## config.mk

```make
export PLATFORM = ihp-sg13g2
export DESIGN_NAME = display_scan_ctrl_flat
export DESIGN_NICKNAME = d
export VERILOG_FILES = /design/src/rtl/display_pkg.sv /design/src/rtl/display_scan_ctrl_if.sv /design/src/rtl/scan_timer.sv /design/src/rtl/display_scan_ctrl.sv /design/src/flat_wrapper.sv
export SDC_FILE = /design/constraint.sdc
export NUM_CORES = 1
export LEC_CHECK = 0
export BUFFER_PORTS_ARGS = -buffer_cell sg13g2_buf_4
export CAP_MARGIN = 40
export CORE_MARGIN = 25
export CORE_UTILIZATION = 35
export DETAILED_ROUTE_END_ITERATION = 10
export HOLD_SLACK_MARGIN = 0.08
export SETUP_SLACK_MARGIN = 0.2
export SLEW_MARGIN = 25
export SYNTH_ARGS = -nofsm -noshare
export SYNTH_HDL_FRONTEND = slang
export SYNTH_SLANG_ARGS = --single-unit
export TNS_END_PERCENT = 50
```

## constraint.sdc

```tcl
create_clock -name clk -period 3.4 [get_ports clk]
set_input_delay 0.17 -clock clk [delete_from_list [all_inputs] [get_ports clk]]
set_output_delay 0.17 -clock clk [all_outputs]
set_load 0.05 [all_outputs]
```

## src/rtl/display_pkg.sv

```systemverilog
// Shared types and constants for the display scan controller.
// Scan FSM states, segment/digit widths and the state-sequence helper.
package display_pkg;

  typedef enum logic [1:0] {
    ST_BLANK_T = 2'd0,
    ST_TENS    = 2'd1,
    ST_BLANK_O = 2'd2,
    ST_ONES    = 2'd3
  } state_t;

  localparam logic [6:0] SEG_OFF = 7'b0;
  localparam int         DIGIT_W = 5;

  // Per-slot sequence: blank, tens, blank, ones, then back to blank of the next slot.
  function automatic state_t next_state(input state_t s);
    state_t n;
    n = ST_BLANK_T;
    case (s)
      ST_BLANK_T: n = ST_TENS;
      ST_TENS:    n = ST_BLANK_O;
      ST_BLANK_O: n = ST_ONES;
      ST_ONES:    n = ST_BLANK_T;
      default:    n = ST_BLANK_T;
    endcase
    return n;
  endfunction

endpackage

```

## src/rtl/display_scan_ctrl_if.sv

```systemverilog
// Load port of the scan controller: one value set for all display slots.
// Handshake: a transfer happens on a rising clk edge where load_valid and load_ready are both high;
// the master holds load_data stable while load_valid is high and not yet accepted.
interface display_scan_ctrl_if #(
  parameter int N_DISP = 2
);
  import display_pkg::*;

  logic                        load_valid;
  logic [DIGIT_W*N_DISP-1:0]   load_data;
  logic                        load_ready;

  modport master (output load_valid, output load_data, input load_ready);
  modport slave  (input load_valid, input load_data, output load_ready);

endinterface

```

## src/rtl/scan_timer.sv

```systemverilog
// Phase timer for the scan FSM: counts cycles spent in the current state.
// tc is high on the last cycle of the phase; clear restarts the count at zero.
module scan_timer #(
  parameter int W = 16
) (
  input  logic         clk,
  input  logic         rst_n,
  input  logic         clear,
  input  logic [W-1:0] last,
  output logic         tc
);

  logic [W-1:0] cnt;

  always_ff @(posedge clk or negedge rst_n) begin
    if (!rst_n) begin
      cnt <= '0;
    end else if (clear) begin
      cnt <= '0;
    end else begin
      cnt <= cnt + W'(1);
    end
  end

  assign tc = (cnt == last);

endmodule

```

## src/rtl/display_scan_ctrl.sv

```systemverilog
// Time-multiplexed scan controller sharing one external two-digit decoder among N_DISP displays.
// New value sets are staged in a pending register and committed only at frame boundaries.
module display_scan_ctrl
  import display_pkg::*;
#(
  parameter int N_DISP = 2,
  parameter int DWELL  = 4,
  parameter int BLANK  = 1
) (
  input  logic                  clk,
  input  logic                  rst_n,
  input  logic                  en,
  display_scan_ctrl_if.slave    load,
  output logic [DIGIT_W-1:0]    dec_number,
  input  logic [6:0]            dec_tens,
  input  logic [6:0]            dec_ones,
  output logic [6:0]            seg_out,
  output logic [2*N_DISP-1:0]   digit_en,
  output logic                  frame_start,
  output state_t                dbg_state
);

  localparam int SLOT_W = (N_DISP > 1) ? $clog2(N_DISP) : 1;
  localparam int TW     = 16;
  localparam int DE_W   = 2 * N_DISP;
  localparam int DW     = DIGIT_W * N_DISP;
  localparam logic [SLOT_W-1:0] LAST_SLOT  = SLOT_W'(N_DISP - 1);
  localparam logic [TW-1:0]     DWELL_LAST = TW'(DWELL - 1);
  localparam logic [TW-1:0]     BLANK_LAST = TW'(BLANK - 1);

  state_t              state;
  logic [SLOT_W-1:0]   slot;
  logic                en_q;
  logic [DIGIT_W-1:0]  active [N_DISP];
  logic [DW-1:0]       pending;
  logic                pend_flag;

  logic                run;
  logic                tc;
  logic                timer_clear;
  logic                boundary;
  logic                accept;
  logic [TW-1:0]       limit;
  logic [DE_W-1:0]     tens_mask;
  logic [DE_W-1:0]     ones_mask;

  // The first cycle after en rises is spent holding slot 0 BLANK_T, so a restarted
  // frame has the same shape as one reached by wrapping.
  always_comb begin
    run         = en & en_q;
    limit       = (state == ST_TENS || state == ST_ONES) ? DWELL_LAST : BLANK_LAST;
    timer_clear = ~run | tc;
    boundary    = run & tc & (state == ST_ONES) & (slot == LAST_SLOT);
    accept      = load.load_valid & ~pend_flag;
    tens_mask   = DE_W'(1) << {slot, 1'b1};
    ones_mask   = DE_W'(1) << {slot, 1'b0};
  end

  assign load.load_ready = ~pend_flag;
  assign dec_number      = active[slot];
  assign dbg_state       = state;

  scan_timer #(.W(TW)) u_timer (
    .clk   (clk),
    .rst_n (rst_n),
    .clear (timer_clear),
    .last  (limit),
    .tc    (tc)
  );

  // en_q resets low so the first frame after reset is also marked by frame_start.
  always_ff @(posedge clk or negedge rst_n) begin
    if (!rst_n) begin
      state       <= ST_BLANK_T;
      slot        <= '0;
      en_q        <= 1'b0;
      seg_out     <= SEG_OFF;
      digit_en    <= '0;
      frame_start <= 1'b0;
    end else begin
      en_q        <= en;
      frame_start <= (en & ~en_q) | boundary;

      if (!run) begin
        state <= ST_BLANK_T;
        slot  <= '0;
      end else if (tc) begin
        state <= next_state(state);
        if (state == ST_ONES) begin
          slot <= (slot == LAST_SLOT) ? '0 : slot + SLOT_W'(1);
        end
      end

      if (en && state == ST_TENS) begin
        seg_out  <= dec_tens;
        digit_en <= tens_mask;
      end else if (en && state == ST_ONES) begin
        seg_out  <= dec_ones;
        digit_en <= ones_mask;
      end else begin
        seg_out  <= SEG_OFF;
        digit_en <= '0;
      end
    end
  end

  // accept requires an empty pending slot and commit requires a full one, so they never collide.
  always_ff @(posedge clk or negedge rst_n) begin
    if (!rst_n) begin
      pending   <= '0;
      pend_flag <= 1'b0;
      for (int i = 0; i < N_DISP; i++) begin
        active[i] <= '0;
      end
    end else if (accept) begin
      pending   <= load.load_data;
      pend_flag <= 1'b1;
    end else if (pend_flag && (boundary || !en)) begin
      for (int i = 0; i < N_DISP; i++) begin
        active[i] <= pending[DIGIT_W*i +: DIGIT_W];
      end
      pend_flag <= 1'b0;
    end
  end

endmodule
```

## src/flat_wrapper.sv

```systemverilog
// flat-port wrapper written by rule: the top's interface ports become plain ports
module display_scan_ctrl_flat import display_pkg::*;
#(
  parameter int N_DISP = 2,
  parameter int DWELL  = 4,
  parameter int BLANK  = 1
)
  (clk, rst_n, en, dec_number, dec_tens, dec_ones, seg_out, digit_en, frame_start, dbg_state, load_load_valid, load_load_data, load_load_ready);
  display_scan_ctrl_if #(.N_DISP(N_DISP)) load_i ();
  input  logic clk;
  input  logic rst_n;
  input  logic en;
  output logic [DIGIT_W-1:0] dec_number;
  input  logic [6:0] dec_tens;
  input  logic [6:0] dec_ones;
  output logic [6:0] seg_out;
  output logic [2*N_DISP-1:0] digit_en;
  output logic frame_start;
  output state_t dbg_state;
  input wire logic [$bits(load_i.load_valid)-1:0] load_load_valid;
  input wire logic [$bits(load_i.load_data)-1:0] load_load_data;
  output wire logic [$bits(load_i.load_ready)-1:0] load_load_ready;
  assign load_i.load_valid = load_load_valid;
  assign load_i.load_data = load_load_data;
  assign load_load_ready = load_i.load_ready;
  display_scan_ctrl #(.N_DISP(N_DISP), .DWELL(DWELL), .BLANK(BLANK)) u_core (.clk(clk), .rst_n(rst_n), .en(en), .load(load_i), .dec_number(dec_number), .dec_tens(dec_tens), .dec_ones(dec_ones), .seg_out(seg_out), .digit_en(digit_en), .frame_start(frame_start), .dbg_state(dbg_state));
endmodule
```

==> flow_metrics.env, run 1 <==
export IMPL_wl_per_cell_um=26.2
export IMPL_grt_usage_pct=3.83
export IMPL_reg2regPathDepth=6
export IMPL_fillerInstances=664
export IMPL_power_density_nw_per_um2=279
export IMPL_synthTopCellsByCount="53 x dfrbpq_1, 25 x mux2_1, 22 x nand2_1"
export IMPL_syn_to_final_growth_pct=21.5
export IMPL_syn_area_um2=4190
export IMPL_cp_arrival_ps=1570
export IMPL_synth_top_area_share_pct=61.9
export IMPL_startpoint="en"
export IMPL_dp_hpwl_mm=5.50
export IMPL_drt_total_wl_mm=6.89
export IMPL_first_pass_iters=4
export IMPL_slew_headroom_pct=87.3
export IMPL_yosysSeqAreaShare_pct=61.9
export IMPL_yosys_area_top_type="dfrbpq_1"
export IMPL_maxSlewViolCount=0
export IMPL_synth_seq_cells=53
export IMPL_ir_worst_vdd_v=0.00281
export IMPL_critPathKind="in -> reg"
export IMPL_grt_pass1_wl_mm=10.8
export IMPL_final_layout_size_suffix_gt1_share_pct=25.1
export IMPL_outcome="completed"
export IMPL_cts_htree_levels=3
export IMPL_synthFlopType="dfrbpq_1"
export IMPL_setup_worst_path_end_class="flip-flop"
export IMPL_io_pins=48
export IMPL_numCtsBuffers=9
export IMPL_crit_path_end="u_core.active[0]"
export IMPL_hold_viol=0
export IMPL_cts_sinks=53
export IMPL_grt_max_degree=9
export IMPL_fmax_ghz=0.687
export IMPL_synthesis_instances=194
export IMPL_tap_cells=0
export IMPL_tightest_slew_ps=319
export IMPL_die_y_um=159
export IMPL_cp_max_fo=8
export IMPL_r2r_start="u_core.dbg_state[0]"
export IMPL_globalRouteOverflowTotal=0
export IMPL_die_area_um2=25400
export IMPL_multi_input_area_um2=1490
export IMPL_crit_slowest_cell="dlygate4sd3_1"
export IMPL_seq_area_um2=2600
export IMPL_cts_tree="done"
export IMPL_ctsResizeCount=0
export IMPL_critPathMaxStageDelay_ps=360
export IMPL_place_congestion=0.546
export IMPL_finalClockSkew_ps=4.86
export IMPL_worstPathCellList="dlygate4sd3_1 > buf_4 > nand2_1 > nor3_2 > and3_1 > a22oi_1 > buf_1 > mux2_1"
export IMPL_r2r_slack_ps=2030
export IMPL_core_area_um2=11500
export IMPL_drc_errors=0
export IMPL_fin_setup_tns_ps=0
export IMPL_cts_buffer_depth=2
export IMPL_port_buffers=47
export IMPL_yosysMostFrequentCell="dfrbpq_1"
export IMPL_final_nets=290
export IMPL_ant_nets=0
export IMPL_vias=1504
export IMPL_cts_setup_buffers=0
export IMPL_r2r_end="u_core.active[0]"
export IMPL_first_global_vias=1644
export IMPL_holdWs_ps=112
export IMPL_critPathLaunchType="input port"
export IMPL_synth_area_leaders="dfrbpq_1 62%, mux2_1 11%, nand2_1 3.8%"
export IMPL_cp_required_ps=3510
export IMPL_diodes=0
export IMPL_fin_crit_sh_pct=42.8
export IMPL_clkTransAtPathRegs_ps=50
export IMPL_leakage_nw=437
export IMPL_vias_per_cell=5.72
export IMPL_worstHoldPathType="in -> reg"
export IMPL_setup_viol=0
export IMPL_antenna_found_initial=0
export IMPL_syn_num_nets=222
export IMPL_clk_latency_ps=230
export IMPL_syn_avg_cell_area_um2=21.6
export IMPL_die_x_um=159
export IMPL_drv_cap=0
export IMPL_drv_fanout=0
export IMPL_drtIter0Drc=69
export IMPL_rows=28
export IMPL_root_buffer="buf_4"
export IMPL_fin_crit_ps=1460
export IMPL_ys_types=27
export IMPL_yosysWarnings=1
export IMPL_rsz0062_at_grt="no"
export IMPL_start_util_pct=36.4
## placed cells by master, fill, tap and decap left out
master and instances:
buf_4 56, dfrbpq_1 53, mux2_1 25, nand2_1 22, nor2_1 20, buf_1 14
inv_1 10, a21oi_1 10, xnor2_1 10, xor2_1 6, nor3_1 5, nand4_1 5
nor4_2 4, nor3_2 3, nand3_1 3, and2_1 2, or2_1 2, a21o_1 2
nor2b_1 2, dlygate4sd3_1 2, inv_2 1, nand2b_2 1, nand2b_1 1, o21ai_1 1
nor2_2 1, and3_1 1, a22oi_1 1
## how the worst min path moves through the flow
stage,from,to,slack [ps],cells past startpoint
floorplan,en,u_core.en_q,200,0
global route,dec_tens[0],u_core.seg_out[0],90,3
CTS,dec_ones[0],u_core.seg_out[0],100,3
finish,dec_ones[6],u_core.seg_out[6],110,3
global placement,en,u_core.en_q,280,1
detailed placement,en,u_core.en_q,280,1
## stage by stage
stage	worst slack [ps]	total power (W)	instances	util, %	area (um2)
6_report	1940	0.00142	263	44.2	5100
5_1_grt	1850	0.00148	263	44.2	5100
4_1_cts	1920	0.00143	262	44.1	5080
3_5_place_dp	2020	0.00121	249	42.6	4920
3_3_place_gp	2040	0.00120	249	42.6	4920
2_1_floorplan	2170	0.00112	194	-	4190
## per-layer routing
metal | vias up | part of all wire, % | wire, um | global-route usage (%)
Metal3 | 10 | 51 | 3490 | 6.91
Metal1 | 833 | - | - | -
Metal2 | 661 | 48 | 3340 | 8.55
Metal4 | 0 | 0.99 | 68 | 0
Metal5 | - | 0 | 0 | 0
## power by group
group / internal, W / switching, W
clock: 0.000100 / 0.000128
sequential: 0.000952 / 0.0000317
combinational: 0.000108 / 0.000102
## critical path, delay by kind of cell
kind / cells / cell delay, ps
mux: 1 / 170
simple gates: 3 / 440
compound gates: 1 / 120
buf+inv: 3 / 670
## cell type report
| class | instances | area share (%) |
|---|---|---|
| Sequential cell | 53 | 50.9 |
| Multi-Input combinational cell | 127 | 29.3 |
| Timing Repair Buffer | 63 | 16.0 |
| Clock buffer | 9 | 2.56 |
| Inverter | 8 | 0.890 |
| Clock inverter | 3 | 0.320 |
## what timing repair did
item                                    in CTS  in global routing
endpoints found under the setup margin       0                  0
endpoints found under the hold margin        1                  1
hold buffers                                 1                  1
## kinds of logic (layout without fill, tap and decap cells)
family	Yosys count	after routing	share of synthesized area [%]
compound gates	14	14	3.24
mux	25	25	10.8
buf+inv	14	83	2.51
flops	53	53	61.9
simple gates	72	72	16.0
xor+xnor	16	16	5.54
## flip-flops by register name, summed over array words and instances, names as in the netlist
register	count
u_core.active	10
u_core.dbg_state	2
u_core.digit_en	4
u_core.en_q	1
u_core.frame_start	1
u_core.pend_flag	1
u_core.pending	10
u_core.seg_out	7
u_core.slot	1
u_core.u_timer.cnt	16
Note: power is estimated with default switching activity, not from simulation.
==> run 2, diff against run 1 <==
Clock period 3.4 ns to 1.4 ns, I/O delays scaled along.
==> run 2 against run 1 <==
  * Clock power up 140%
  * Largest power group unchanged
  * Final cell count up 13%
  * Power up 150%
  * Wire length up 7.6%
  * Non-clock buffer count up 34
  * Clock skew up 1.2 ps
  * Flip-flop and latch count unchanged
  * Global-route usage up 0.24 points
  * Worst setup slack worse by 1700 ps
  * Via count up 9.0%
==> flow_metrics.env, run 2 (synthesis results as in run 1) <==
export IMPL_diodes=0
export IMPL_power_density_nw_per_um2=625
export IMPL_final_common_cell="buf_4"
export IMPL_fin_crit_ps=1130
export IMPL_tap_cells=0
export IMPL_cp_max_fo=4
export IMPL_first_pass_iters=4
export IMPL_die_x_um=159
export IMPL_metal3_wirelength_mm=3.38
export IMPL_rsz0062_at_grt="yes"
export IMPL_outcome="completed"
export IMPL_core_area_um2=11500
export IMPL_place_congestion=0.522
export IMPL_vias_per_cell=5.52
export IMPL_drc_errors=0
export IMPL_setup_worst_path_end_class="flip-flop"
export IMPL_ir_worst_vdd_v=0.00585
export IMPL_setup_viol=0
export IMPL_hold_viol=0
export IMPL_grt_max_degree=9
export IMPL_die_area_um2=25400
export IMPL_drv_cap=0
export IMPL_final_nets=324
export IMPL_drv_fanout=0
export IMPL_root_buffer="buf_4"
export IMPL_fin_crit_sh_pct=80.8
export IMPL_grt_pass1_wl_mm=11.7
export IMPL_grt_usage_pct=4.07
export IMPL_io_pins=48
export IMPL_maxSlewViolCount=0
export IMPL_globalRouteOverflowTotal=0
export IMPL_largestRegisters="u_core.u_timer.cnt: 16 flops, u_core.active: 10 flops, u_core.pending: 10 flops"
export IMPL_finalPower_w=0.00350
export IMPL_tightest_slew_ps=223
export IMPL_drt_total_wl_mm=7.42
export IMPL_critPathLaunchType="flip-flop"
export IMPL_numCtsBuffers=9
export IMPL_drtIter0Drc=43
export IMPL_critPathKind="reg -> reg"
export IMPL_layout_common_cells="58 x buf_4, 46 x dfrbpq_1, 27 x dlygate4sd3_1, 25 x mux2_1, 22 x nand2_1"
export IMPL_syn_to_final_growth_pct=33.8
export IMPL_rows=28
export IMPL_cts_buffer_depth=2
export IMPL_largest_reg_flops=16
export IMPL_first_global_vias=1768
export IMPL_start_util_pct=36.4
export IMPL_ant_nets=0
export IMPL_utilization_pct=48.6
export IMPL_cts_htree_levels=3
export IMPL_finalClockSkew_ps=6.07
export IMPL_cp_arrival_ps=1250
export IMPL_worstHoldPathType="reg -> reg"
export IMPL_clk_latency_ps=230
export IMPL_dp_hpwl_mm=5.63
export IMPL_clkTransAtPathRegs_ps=50
export IMPL_port_buffers=47
export IMPL_wl_per_cell_um=25.0
export IMPL_antenna_found_initial=0
export IMPL_fmax_ghz=0.884
export IMPL_vias=1640
export IMPL_fin_setup_tns_ps=0
export IMPL_regMostFlops="u_core.u_timer.cnt"
export IMPL_cts_sinks=53
export IMPL_metal4_length_um=115
export IMPL_final_layout_size_suffix_gt1_share_pct=26.6
export IMPL_slew_headroom_pct=91.1
export IMPL_wl_metal2_mm=3.92
export IMPL_leakage_nw=412
export IMPL_die_y_um=159
export IMPL_cp_required_ps=1520
export IMPL_cts_tree="done"
-- run 2: cell types whose count changed in the layout (fill, tap and decap cells not counted), sizes merged --
cell / change
dlygate4sd3: +25
buf: +9
-- run 2: final cells by class --
| cell class | instances | area (um2) |
|---|---|---|
| clock buffers | 9 | 131 |
| clock inverters | 3 | 16.3 |
| fillers | 639 | 5920 |
| inverters | 8 | 47.2 |
| multi-input cells | 127 | 1500 |
| flip-flops and latches | 53 | 2610 |
| repair buffers | 97 | 1310 |
-- run 2: worst paths after layout --
| kind | start | to | slack, ps | depth (start not counted) |
|---|---|---|---|---|
| setup / recovery | u_core.u_timer.cnt[12] | u_core.active[2] | 270 | 7 |
| hold / removal | u_core.dbg_state[1] | u_core.digit_en[2] | 300 | 2 |
| setup reg to reg | u_core.u_timer.cnt[12] | u_core.active[2] | 270 | 7 |
| hold reg to reg | u_core.dbg_state[1] | u_core.digit_en[2] | 300 | 2 |
| max in group asynchronous | rst_n | u_core.pending[0] | 480 | 4 |
| min in group asynchronous | rst_n | u_core.u_timer.cnt[12] | 430 | 2 |
-- run 2: report_power, final --
group | switching [W] | internal, W
sequential | 0.0000744 | 0.00231
clock | 0.000313 | 0.000243
combinational | 0.000257 | 0.000302
total | 0.000645 | 0.00286
-- run 2: metal layers --
| layer | track usage, % | share of wire, % | up-vias |
|---|---|---|---|
| Metal1 | - | - | 904 |
| Metal2 | 9.93 | 53 | 724 |
| Metal3 | 6.68 | 46 | 12 |
| Metal4 | 0 | 1.5 | 0 |
| Metal5 | 0 | 0 | - |
-- run 2: worst max-delay path: stages (launching register included) --
cell,delay [ps]
dfrbpq_2,200
nor4_2,150
nand4_1,130
buf_2,110
nor2_2,70
a22oi_1,90
buf_2,130
mux2_1,140
-- run 2: stage by stage --
stage / hold WS, ps / setup WS [ps] / instances / instance area, um2
2_1_floorplan: 102 / 210 / 194 / 4190
3_3_place_gp: 182 / 197 / 255 / 4960
3_5_place_dp: 184 / 150 / 255 / 4960
4_1_cts: 299 / 224 / 295 / 5560
5_1_grt: 301 / 150 / 297 / 5610
6_report: 295 / 269 / 297 / 5610
-- run 2: what timing repair did --
item / in CTS / in global routing
pin swaps: 1 / 3
setup buffers: 1 / 2
endpoints found under the setup margin: 11 / 25
gates resized for setup: 1 / 10
hold buffers: 27 / 0
endpoints found under the hold margin: 27 / 0
==> run 3, diff against run 2 <==
Settings changed: ABC_AREA from default to 1.
Clock period 1.4 ns to 1.1 ns, I/O delays scaled along.
==> run 3 against run 2 <==
  * The flow now finishes with violations (negative setup slack)
  * Register-to-register slack got worse by 430 ps
  * Highest routed layer unchanged
  * Sequential power rose by 27%
  * Global-route usage rose by 0.38 points
  * Largest cell class unchanged
  * Critical path type unchanged
  * Critical endpoint is now u_core.u_timer.cnt[15]
  * Clock skew fell by 1.4 ps
==> flow_metrics.env, run 3 <==
export IMPL_yosysSeqAreaShare_pct=64.1
export IMPL_wl_per_cell_um=20.4
export IMPL_grt_usage_pct=4.44
export IMPL_grt_max_degree=9
export IMPL_fmax_ghz=0.793
export IMPL_first_global_vias=2010
export IMPL_syn_area_um2=4050
export IMPL_final_common_cell="buf_4"
export IMPL_slew_headroom_pct=90.7
export IMPL_drtIter0Drc=77
export IMPL_synthFlopType="dfrbpq_1"
export IMPL_worstHoldPathType="in -> reg"
export IMPL_drc_errors=0
export IMPL_vias_per_cell=4.97
export IMPL_syn_avg_cell_area_um2=17.5
export IMPL_wl_metal2_mm=4.13
export IMPL_tightest_slew_ps=232
export IMPL_io_pins=48
export IMPL_hold_viol=0
export IMPL_critPathLaunchType="flip-flop"
export IMPL_start_util_pct=35.8
export IMPL_numCtsBuffers=9
export IMPL_largestRegisters="u_core.u_timer.cnt: 16 flops, u_core.active: 10 flops, u_core.pending: 10 flops"
export IMPL_rsz0062_at_grt="yes"
export IMPL_yosysMostFrequentCell="dfrbpq_1"
export IMPL_synth_area_leaders="dfrbpq_1 64%, nor2_1 6.3%, nand2_1 5.0%"
export IMPL_fin_crit_ps=1260
export IMPL_top_layer="Metal4"
export IMPL_cp_required_ps=1210
export IMPL_final_nets=396
export IMPL_die_x_um=158
export IMPL_critPathMaxStageDelay_ps=200
export IMPL_crit_slowest_cell="dfrbpq_2"
export IMPL_root_buffer="buf_4"
export IMPL_synth_seq_cells=53
export IMPL_syn_to_final_growth_pct=45.8
export IMPL_outcome="complete, but fails checks"
export IMPL_fin_crit_sh_pct=115
export IMPL_metal3_wirelength_mm=3.42
export IMPL_cp_max_fo=4
export IMPL_power_density_nw_per_um2=809
export IMPL_path_buf_inv=0
export IMPL_place_congestion=0.502
export IMPL_clkTransAtPathRegs_ps=50
export IMPL_drv_cap=0
export IMPL_maxSlewViolCount=0
export IMPL_globalRouteOverflowTotal=0
export IMPL_cts_htree_levels=3
export IMPL_fin_setup_tns_ps=-1380
export IMPL_grt_pass1_wl_mm=12.3
export IMPL_placed_cell_area_um2=5220
export IMPL_setup_ws_ps=-161
export IMPL_vias=1848
export IMPL_metal4_length_um=25
export IMPL_ir_worst_vdd_v=0.00840
export IMPL_port_buffers=47
export IMPL_synthesis_instances=232
export IMPL_drv_fanout=0
export IMPL_worstPathCellList="nand2_2 > nor3_2 > nand4_1 > nor3_2 > nand4_1 > nor3_2 > nand2_2 > nand2b_2 > nor2b_2"
export IMPL_cp_arrival_ps=1370
export IMPL_cts_tree="done"
export IMPL_die_area_um2=24800
export IMPL_critPathKind="reg -> reg"
export IMPL_diodes=0
export IMPL_finalPower_w=0.00478
export IMPL_first_pass_iters=4
export IMPL_yosys_area_top_type="dfrbpq_1"
export IMPL_drt_total_wl_mm=7.58
export IMPL_largest_reg_flops=16
export IMPL_leakage_nw=383
export IMPL_ant_nets=0
export IMPL_violations="negative setup slack"
export IMPL_cts_buffer_depth=2
export IMPL_regMostFlops="u_core.u_timer.cnt"
export IMPL_cpMostUsedCell="nor3_2"
export IMPL_tap_cells=0
export IMPL_cts_sinks=53
export IMPL_die_y_um=158
export IMPL_final_layout_size_suffix_gt1_share_pct=28.0
export IMPL_rows=28
export IMPL_core_area_um2=11300
export IMPL_layout_common_cells="58 x buf_4, 47 x buf_1, 47 x dfrbpq_1, 35 x inv_1, 32 x nor2_1"
export IMPL_path_delay_family="simple AND/OR/NAND/NOR gates"
export IMPL_synthTopCellsByCount="53 x dfrbpq_1, 37 x inv_1, 35 x nor2_1"
export IMPL_synth_top_area_share_pct=64.1
export IMPL_finalClockSkew_ps=4.66
export IMPL_setup_viol=17
export IMPL_clk_latency_ps=230
export IMPL_ys_types=17
export IMPL_syn_num_nets=260
export IMPL_fin_area_um2=5910
export IMPL_dp_hpwl_mm=5.75
export IMPL_antenna_found_initial=0
export IMPL_holdWs_ps=94.3
export IMPL_dp_slack_ps=-166
export IMPL_yosysWarnings=1
export IMPL_setup_worst_path_end_class="flip-flop"
## run 3: cell count changes in the layout (fill, tap and decap cells not counted), moves of 6 or more
cell / change
mux2_1: -20
inv_1: +26
xor2_1: -6
nor3_2: +7
o21ai_1: +20
nor2_1: +12
buf_2: +7
buf_1: +28
xnor2_1: -10
## run 3: cells by family after synthesis
kind of cell / share of synthesized area [%]
flops: 64.1
buf+inv: 6.05
simple gates: 19.6
compound gates: 8.06
mux: 2.24
## run 3: path summary, 6_finish.rpt
| kind | from | end | slack, ps | cells past startpoint |
|---|---|---|---|---|
| min in group asynchronous | rst_n | u_core.pending[6] | 400 | 2 |
| max in group asynchronous | rst_n | u_core.u_timer.cnt[6] | 350 | 4 |
| worst max-delay path | u_core.u_timer.cnt[0] | u_core.u_timer.cnt[15] | -160 | 9 |
| worst min-delay path | en | u_core.pend_flag | 90 | 4 |
| worst min register to register | u_core.active[0] | u_core.active[0] | 290 | 2 |
| worst max register to register | u_core.u_timer.cnt[0] | u_core.u_timer.cnt[15] | -160 | 9 |
## run 3: worst register-to-register path, delay by kind of cell, from the launching register on
family	cells	stage delay, ps
and+or+nand+nor	9	950
DFF	1	200
## run 3: per-layer routing
| layer | GRT usage [%] | up-vias |
|---|---|---|
| Metal5 | 0 | - |
| Metal1 | - | 1059 |
| Metal4 | 0 | 0 |
| Metal3 | 7.21 | 8 |
| Metal2 | 11.0 | 781 |
## run 3: cell type report
cell class                      instances  area, um2
Clock buffer                           12        152
Clock inverter                          3       16.3
Inverter                               37        214
Fill cell                             630       5420
Multi-Input combinational cell        136       1320
Sequential cell                        53       2610
Timing Repair Buffer                  131       1600
## run 3: power breakdown
part	switching, W	internal, W
sequential	0.0000803	0.00296
clock	0.000397	0.000340
combinational	0.000573	0.000433
## run 3: repair_timing
action / in CTS / in global routing
setup buffers: 3 / 1
gates resized for setup: 6 / 8
pin swaps: 1 / 3
endpoints found under the setup margin: 36 / 54
hold buffers: 27 / 0
endpoints found under the hold margin: 20 / 0
## run 3: stage by stage
step,cells,util [%]
finish,372,52.1
global route,372,52.1
CTS,371,51.8
detailed placement,326,46.1
global placement,326,46.1
floorplan,232,-
